### config.mk
export PLATFORM = ihp-sg13g2
export DESIGN_NAME = load_store_unit
export DESIGN_NICKNAME = d
export VERILOG_FILES = /design/src/rtl/common_pkg.sv /design/src/rtl/load_extend.sv /design/src/rtl/load_store_unit.sv
export SDC_FILE = /design/constraint.sdc
export NUM_CORES = 1
export LEC_CHECK = 0
export BUFFER_PORTS_ARGS = -buffer_cell sg13g2_buf_1
export CORE_MARGIN = 17
export CORE_UTILIZATION = 36
export CTS_BUF_LIST = sg13g2_buf_4 sg13g2_buf_8
export DETAILED_ROUTE_END_ITERATION = 12
export HOLD_SLACK_MARGIN = 0.08
export RECOVER_POWER = 25
export SLEW_MARGIN = 20
export SYNTH_ARGS = -nofsm -noshare
export SYNTH_HDL_FRONTEND = slang
export SYNTH_SLANG_ARGS = --single-unit
### constraint.sdc
create_clock -name clk -period 2.5 [get_ports clk]
set_clock_uncertainty 0.1 [all_clocks]
set_input_delay 0.375 -clock clk [delete_from_list [all_inputs] [get_ports clk]]
set_output_delay 0.375 -clock clk [all_outputs]
set_load 0.01 [all_outputs]
### src/rtl/common_pkg.sv
// Shared load/store encodings, data RAM geometry and LSU state type.
package common_pkg;

    localparam int unsigned DATA_RAM_DEPTH = 1024;

    // RV32I store funct3
    localparam logic [2:0] F3_SB  = 3'b000;
    localparam logic [2:0] F3_SH  = 3'b001;
    localparam logic [2:0] F3_SW  = 3'b010;

    // RV32I load funct3
    localparam logic [2:0] F3_LB  = 3'b000;
    localparam logic [2:0] F3_LH  = 3'b001;
    localparam logic [2:0] F3_LW  = 3'b010;
    localparam logic [2:0] F3_LBU = 3'b100;
    localparam logic [2:0] F3_LHU = 3'b101;

    typedef enum logic [1:0] {
        IDLE   = 2'd0,
        ACCESS = 2'd1,
        RESP   = 2'd2
    } lsu_state_t;

    // True when funct3 names a real load or store for the given direction.
    function automatic logic f3_legal(input logic is_store, input logic [2:0] f3);
        if (is_store)
            return (f3 == F3_SB) || (f3 == F3_SH) || (f3 == F3_SW);
        return (f3 == F3_LB) || (f3 == F3_LH) || (f3 == F3_LW) ||
               (f3 == F3_LBU) || (f3 == F3_LHU);
    endfunction

endpackage

### src/rtl/load_extend.sv
// Selects the addressed byte/halfword of a memory word and sign- or zero-extends it.
import common_pkg::*;

module load_extend (
    input  logic [31:0] read_data,
    input  logic [1:0]  addr_lo,
    input  logic [2:0]  func3,
    output logic [31:0] ext_data_c
);

    logic [7:0]  byte_c;
    logic [15:0] half_c;

    // Lane select, then extension by load type.
    always_comb begin
        case (addr_lo)
            2'd0:    byte_c = read_data[7:0];
            2'd1:    byte_c = read_data[15:8];
            2'd2:    byte_c = read_data[23:16];
            default: byte_c = read_data[31:24];
        endcase
        half_c = addr_lo[1] ? read_data[31:16] : read_data[15:0];
        case (func3)
            F3_LB:   ext_data_c = {{24{byte_c[7]}}, byte_c};
            F3_LBU:  ext_data_c = {24'd0, byte_c};
            F3_LH:   ext_data_c = {{16{half_c[15]}}, half_c};
            F3_LHU:  ext_data_c = {16'd0, half_c};
            F3_LW:   ext_data_c = read_data;
            default: ext_data_c = 32'd0;
        endcase
    end

endmodule

### src/rtl/load_store_unit.sv
// Data-memory initiator: one load/store per handshake, registered memory
// outputs, extended load data returned over a valid/ready response.
// Optional macro LSU_MISALIGN_TRAP_EN: misaligned halfword/word accesses fault;
// otherwise the address is silently aligned.
import common_pkg::*;

module load_store_unit #(
    parameter int unsigned ADDR_W     = 32,
    parameter int unsigned MEM_ADDR_W = 10
) (
    input  logic                  clk,
    input  logic                  reset_n,
    input  logic                  req_valid,
    output logic                  req_ready,
    input  logic                  req_is_store,
    input  logic [2:0]            req_func3,
    input  logic [ADDR_W-1:0]     req_addr,
    input  logic [31:0]           req_wdata,
    output logic                  resp_valid,
    input  logic                  resp_ready,
    output logic [31:0]           resp_rdata,
    output logic                  resp_err,
    output logic [MEM_ADDR_W-1:0] byte_address,
    output logic [2:0]            store_func3,
    output logic                  write_enable,
    output logic [31:0]           write_data,
    input  logic [31:0]           read_data
);

    lsu_state_t            state, state_nxt;
    logic                  is_store_q, is_store_nxt;
    logic                  req_ready_nxt, resp_valid_nxt, resp_err_nxt, write_enable_nxt;
    logic [31:0]           resp_rdata_nxt, write_data_nxt;
    logic [MEM_ADDR_W-1:0] byte_address_nxt;
    logic [2:0]            store_func3_nxt;

    logic                  fault_c, is_half_c, is_word_c;
    logic [MEM_ADDR_W-1:0] mem_addr_c;
    logic [31:0]           lane_data_c, ext_data_c;

    // store_func3 also carries the load funct3; memory ignores it without write_enable.
    load_extend u_load_extend (
        .read_data  (read_data),
        .addr_lo    (byte_address[1:0]),
        .func3      (store_func3),
        .ext_data_c (ext_data_c)
    );

    // Request decode: fault detection, address alignment, store lane replication.
    always_comb begin
        is_half_c  = (req_func3[1:0] == 2'b01);
        is_word_c  = (req_func3[1:0] == 2'b10);
        mem_addr_c = req_addr[MEM_ADDR_W-1:0];
`ifdef LSU_MISALIGN_TRAP_EN
        fault_c = (|req_addr[ADDR_W-1:MEM_ADDR_W]) || !f3_legal(req_is_store, req_func3) ||
                  (is_half_c && req_addr[0]) || (is_word_c && (req_addr[1:0] != 2'b00));
`else
        fault_c = (|req_addr[ADDR_W-1:MEM_ADDR_W]) || !f3_legal(req_is_store, req_func3);
        if (is_half_c) mem_addr_c[0]   = 1'b0;
        if (is_word_c) mem_addr_c[1:0] = 2'b00;
`endif
        case (req_func3)
            F3_SB:   lane_data_c = {4{req_wdata[7:0]}};
            F3_SH:   lane_data_c = {2{req_wdata[15:0]}};
            default: lane_data_c = req_wdata;
        endcase
    end

    // Next state and next registered outputs; everything holds by default.
    always_comb begin
        state_nxt        = state;
        is_store_nxt     = is_store_q;
        req_ready_nxt    = req_ready;
        resp_valid_nxt   = resp_valid;
        resp_err_nxt     = resp_err;
        resp_rdata_nxt   = resp_rdata;
        byte_address_nxt = byte_address;
        store_func3_nxt  = store_func3;
        write_enable_nxt = 1'b0;
        write_data_nxt   = write_data;
        case (state)
            IDLE: begin
                if (req_valid) begin
                    req_ready_nxt = 1'b0;
                    if (fault_c) begin
                        state_nxt      = RESP;
                        resp_valid_nxt = 1'b1;
                        resp_err_nxt   = 1'b1;
                        resp_rdata_nxt = 32'd0;
                    end else begin
                        state_nxt        = ACCESS;
                        is_store_nxt     = req_is_store;
                        byte_address_nxt = mem_addr_c;
                        store_func3_nxt  = req_func3;
                        write_data_nxt   = lane_data_c;
                        write_enable_nxt = req_is_store;
                    end
                end
            end
            ACCESS: begin
                state_nxt      = RESP;
                resp_valid_nxt = 1'b1;
                resp_err_nxt   = 1'b0;
                resp_rdata_nxt = is_store_q ? 32'd0 : ext_data_c;
            end
            RESP: begin
                if (resp_ready) begin
                    state_nxt      = IDLE;
                    req_ready_nxt  = 1'b1;
                    resp_valid_nxt = 1'b0;
                    resp_err_nxt   = 1'b0;
                    resp_rdata_nxt = 32'd0;
                end
            end
            default: begin
                state_nxt      = IDLE;
                req_ready_nxt  = 1'b1;
                resp_valid_nxt = 1'b0;
                resp_err_nxt   = 1'b0;
            end
        endcase
    end

    // State register.
    always_ff @(posedge clk or negedge reset_n) begin
        if (!reset_n) state <= IDLE;
        else          state <= state_nxt;
    end

    // Output and request-context registers; reset drops any in-flight store.
    always_ff @(posedge clk or negedge reset_n) begin
        if (!reset_n) begin
            is_store_q   <= 1'b0;
            req_ready    <= 1'b1;
            resp_valid   <= 1'b0;
            resp_err     <= 1'b0;
            resp_rdata   <= 32'd0;
            byte_address <= '0;
            store_func3  <= F3_SW;
            write_enable <= 1'b0;
            write_data   <= 32'd0;
        end else begin
            is_store_q   <= is_store_nxt;
            req_ready    <= req_ready_nxt;
            resp_valid   <= resp_valid_nxt;
            resp_err     <= resp_err_nxt;
            resp_rdata   <= resp_rdata_nxt;
            byte_address <= byte_address_nxt;
            store_func3  <= store_func3_nxt;
            write_enable <= write_enable_nxt;
            write_data   <= write_data_nxt;
        end
    end

endmodule

; ---- Word level (Yosys, flattened, before mapping)
; Cells that the tools add are included.
[totals]
ff_bits = 84
in_bits = 104
word_cells = 75
[op_classes]
n_reduce_logical = 17
n_mux = 29
n_eq_ne = 17
n_bitwise = 2
[op_table]
columns = cell, count
row1 = one-hot mux 32 bit (5 select lines), 1
row2 = 2-to-1 mux 32 bit, 4
row3 = one-hot mux 32 bit (3 select lines), 1
row4 = one-hot mux 32 bit (2 select lines), 1
row5 = one-hot mux 8 bit (3 select lines), 1
row6 = OR reduction 22 bit, 1
row7 = 2-to-1 mux 16 bit, 1
row8 = == test 3 bit (second input constant), 4
row9 = 2-to-1 mux 1 bit, 12
row10 = AND reduction 3 bit, 3
row11 = 2-to-1 mux 2 bit, 4
row12 = == test 2 x 1 -> 1 bit (second input constant), 3
row13 = == test 2 bit (second input constant), 3
row14 = == test 3 x 1 -> 1 bit (second input constant), 2
row15 = == test 3 x 2 -> 1 bit (second input constant), 2
row16 = zero test 3 bit, 2
row17 = != test 2 bit (second input constant), 3
row18 = one-hot mux 1 bit (3 select lines), 2
row19 = one-hot mux 2 bit (3 select lines), 1
row20 = logical OR 1 bit, 5
row21 = zero test 2 bit, 2
row22 = AND reduction 4 bit, 1
row23 = nonzero test 3 bit, 1
row24 = inverter 1 bit, 2
row25 = other kinds (3), 3

; ---- Depth between registers and ports, before layout
[logic_depth]
depth_word = 11
ltp_mapped = 9
depth_no_buf = 5

; ---- Hierarchy
; From an unflattened synthesis, not the netlist that was laid out.
[hier_totals]
cells_unflattened = 422
hier_area_um2 = 7886.6
[modules_own_cells]
columns = mod, instances, seq_area_each_um2, cells_each, area_each_um2
row1 = load_store_unit, 1, 4115.1, 336, 6905.6
row2 = load_extend, 1, 0.0, 86, 981.0

; ---- Least setup slack after synthesis
; Ideal clock, no wire load.
[synth_timing]
kind = input to register
from = input req_func3[2]
to = register store_func3[2]
slack_ns = 1.019
t_required_ns = 2.278
arrival_time_ns = 1.259
path_buffers = 4
path_stages = 8
cell_sequence = buf_1 o21ai_1 nand4_1 buf_2 nor3_2 buf_8 buf_16 mux2_1
[synth_between]
elab_chain_len = 10
[synth_lines]
columns = item, line_no
row1 = from (decl), load_store_unit.sv:16  ; input logic [2:0] req_func3,
row2 = == test 3 x 1 -> 1 bit or zero test 3 bit (tied branches), "common_pkg.sv:27, common_pkg.sv:28"
row3 = logical OR 1 bit (2 in series), "common_pkg.sv:27, common_pkg.sv:28"
row4 = logical OR 1 bit, common_pkg.sv:28  ; return (f3 == F3_LB) || (f3 == F3_LH) || (f3 == F3_LW) ||
row5 = logical OR 1 bit, common_pkg.sv:29  ; (f3 == F3_LBU) || (f3 == F3_LHU);
row6 = 2-to-1 mux 1 bit, common_pkg.sv:28
row7 = zero test 1 bit, load_store_unit.sv:58  ; fault_c = (|req_addr[ADDR_W-1:MEM_ADDR_W]) || !f3_legal(req_is_store, req_func3);
row8 = logical OR 1 bit, load_store_unit.sv:58
row9 = inverter 1 bit (no line), -
row10 = AND reduction 3 bit (no line), -
row11 = to (signal assigned), load_store_unit.sv:149  ; store_func3 <= store_func3_nxt;
row12 = to (decl), load_store_unit.sv:24  ; output logic [2:0] store_func3,
; Parallel ways exist; a longest one is shown, timed or not. The select of a mux whose other input is x is not followed.
; A chain may end at the register's enable or synchronous reset.

; ---- Worst setup path after layout
[layout_timing]
from = input req_addr[31]
to = register byte_address[0]
[layout_between]
elab_chain_len = 4
[layout_lines]
columns = item, line_no
row1 = from (decl), load_store_unit.sv:17  ; input logic [ADDR_W-1:0] req_addr,
row2 = OR reduction 22 bit, load_store_unit.sv:58
row3 = logical OR 1 bit, load_store_unit.sv:58
row4 = inverter 1 bit (no line), -
row5 = AND reduction 3 bit (no line), -
row6 = to (signal assigned), load_store_unit.sv:148  ; byte_address <= byte_address_nxt;
row7 = to (decl), load_store_unit.sv:23  ; output logic [MEM_ADDR_W-1:0] byte_address,
; No other way between the ends.

==> summary.md <==
| Metric | Value |
|---|---|
| Status | complete, but fails checks |
| Failing checks | max-fanout violations |
| Max Clock Freq | 542 MHz |
| Critical Path AT | 1.85 ns |
| Cell variety after synth | 28 |
| CP Max Fanout | 7 |
| Post-layout min period | 1.85 ns |
| Tap cells | 0 |
| Htree depth | 4 |
| Starting Density | 0.374 |
| Row count | 38 |
| Port bufs | 184 |
| Area after DPL | 9230 sq um |
| RSZ-0062 raised after global routing | false |
| Synthesized area per cell | 18.6 sq um |
| Syn nets | 535 |
| CTS buffer count | 17 |
| Antenna violations before repair | 0 |
| Post-synthesis xor/xnor area fraction | 0 |
| Top Ports | 185 |
| Total net switching power | 470 uW |
| Endpoint of the worst hold path | resp_rdata[5] |
| Routability Congestion | 0.620 |
| R2R Path Start | state[0] |
| Post-CTS setup buffers | 0 |
| First-pass iteration count of the detailed router | 4 |
| Hold Path Origin | resp_rdata[5] |
| Design area | 9690 sq um |
| CTS max path bufs | 2 |
| Final Max Slew Viols | 0 |
| Root Driver | buf_8 |
| Drt drc | 0 |
| CTS tree | done |
| Hold Path Class | reg -> reg |
| Post_cts resized | 0 |
| Dpl cells | 629 |
| Ys flop type | dfrbpq_1 |
| Final hold viol count | 0 |
| Post-Route WL | 20000 microns |
| Leak | 0.776 uW |
| Post-detail-place hpwl | 16700 microns |
| Seq pwr share | 0.637 |
| Slew @ Worst Pin | 0.435 ns |
| First-pass GRT wire length | 30500 microns |
| Largest family of logic cells by synthesized area | compound AO/OA/AOI/OAI gates |
| Synthesized flop and latch total | 84 |
| Pwr per Cell Area | 296 nW/um^2 |
| Reg2reg path depth | 7 |
| Finished Layout Cells | 658 |
| Crit Path Category | in -> reg |
| Total Routing Usage GR | 0.0809 |
| Max-cap violations | 0 |
| Mux cell area share after synthesis | 0.110 |
| Clock Sinks | 84 |
| Combinational Power Share | 0.061 |
| P&R area growth vs syn | 21.2% |
| ANT nets after route | 0 |
| VDD IR max | 2650 uV |
| Core Region | 21400 sq um |
| Syn Inst Count | 431 |
| R2R Path End | byte_address[0] |
| Crit path required time | 2.50 ns |
| Sequential share of the synthesized area | 0.514 |
| Netlist Area Pre-Place | 8000 sq um |
| Simple-gate area share of the yosys netlist | 0.131 |
| Routed WL per cell | 30.4 microns |
| Yosys warning count | 1 |
| R2R Setup Slk | 0.67 ns |
| Share of layout cells above drive strength 1 | 0.0380 |
| Die area | 33500 sq um |
| Post-layout nets | 752 |
| Initial DRC Count | 178 |
| Chip height | 183 microns |
| Vias in the first global route | 4280 |
| Final cycle utilization of the critical path | 0.738 |
| Hold path cells | 2 |
| Setup tns final | 0 ns |
| Clock transition at path regs | 0.03 ns |
| Max-fanout violation count | 1 |
| GRT overflow | 0 |
| P_int | 2400 uW |
| Final Power | 2870 uW |
| CP endpoint kind | flip-flop |
| Via count | 3924 |
| Switching Fraction | 0.164 |
| Die W | 183 microns |
| Largest net degree at the start of global routing | 17 |
| Critical Path Source Type | primary input |
| Vias per Instance | 5.96 |
| Clk pwr share | 0.303 |
| Setup violators final | 0 |
| Clock Latency Late Sink | 0.23 ns |
| Inserted Diodes | 0 |
| Cts hold-fix bufs | 0 |
| Max-slew headroom | 0.827 |
| Compound-gate portion of the synthesized area | 0.180 |
cells in the final DEF (no fill, tap or decap), drive strengths merged:
cell    instances
mux2           40
nand2          28
o21ai          17
and3            1
and2            6
mux4            4
nor3            5
nand4           4
nor2           30
nor2b          29
buf           252
dfrbpq         84
a21oi          80
inv            19
nand2b          4
nand3           4
a22oi           8
nand3b          2
nor4            5
a21o           31
a221oi          5
power groups by stage:
stage          Clock, uW  Combinational (uW)  Sequential (uW)
6_report             870                 174             1830
4_1_cts              893                 174             1830
2_1_floorplan          0                78.2             1850
3_3_place_gp           0                 169             1850
5_1_grt              952                 193             1830
3_5_place_dp           0                 172             1850
final cells by class:
cell class	instances	area (sq um)
fill	1281	11700
sequential	84	4120
multi-input combinational	303	3370
timing repair buffer	235	1710
clock buffer	17	401
clock inverter	12	65.3
inverter	7	38.1
state kept, by name (all words and copies together), names as in the netlist:
register	cells
store_func3	3
resp_rdata	32
write_data	32
resp_valid	1
byte_address	10
is_store_q	1
resp_err	1
write_enable	1
req_ready	1
state	2
stage by stage:
step / hold WS, ns / setup slack (ns) / util
CTS: 0.190 / 0.707 / 0.454
floorplan: 0.163 / 1.02 / -
global placement: 0.175 / 0.516 / 0.432
finish: 0.187 / 0.654 / 0.454
global route: 0.203 / 0.530 / 0.454
detailed placement: 0.181 / 0.464 / 0.432
worst max-delay path by stage:
stage / slack [ns] / start / endpoint / cells past startpoint
final: 0.65 / req_addr[31] / byte_address[0] / 8
after global routing: 0.53 / state[0] / write_data[31] / 6
after CTS: 0.71 / req_addr[31] / byte_address[0] / 8
after detailed placement: 0.46 / req_addr[31] / byte_address[0] / 8
after global placement: 0.52 / req_addr[31] / resp_rdata[24] / 6
after floorplan: 1.02 / req_func3[2] / store_func3[2] / 8
kinds of logic (layout without fill, tap and decap cells):
logic type | count (synthesis) | after routing
compound gates | 141 | 141
buf+inv | 44 | 271
mux | 44 | 44
simple gates | 118 | 118
flops | 84 | 84
synthesized netlist by cell type (all sizes together), types with 6 or more instances:
master | n | area share
a22oi | 8 | 0.011
nand2 | 28 | 0.025
nor2 | 30 | 0.027
nor2b | 29 | 0.033
mux2 | 40 | 0.091
o21ai | 17 | 0.019
a21o | 31 | 0.049
dfrbpq | 84 | 0.51
inv | 7 | 0.0048
a21oi | 80 | 0.091
buf | 37 | 0.060
and2 | 6 | 0.0068
per-layer routing:
layer,GRT usage,vias to the layer above,wire length (microns)
Metal4,0.00147,0,423
Metal3,0.139,82,9950
Metal2,0.188,1807,9650
Metal1,-,2035,-
Metal5,0,-,0
critical path, stage by stage:
cell and delay, ns:
buf_1 0.05, nor4_1 0.21, nand4_1 0.33, nor3_2 0.33, buf_1 0.19, buf_1 0.16
nand4_1 0.14, o21ai_1 0.06
Power figures use the tool's default switching activity.
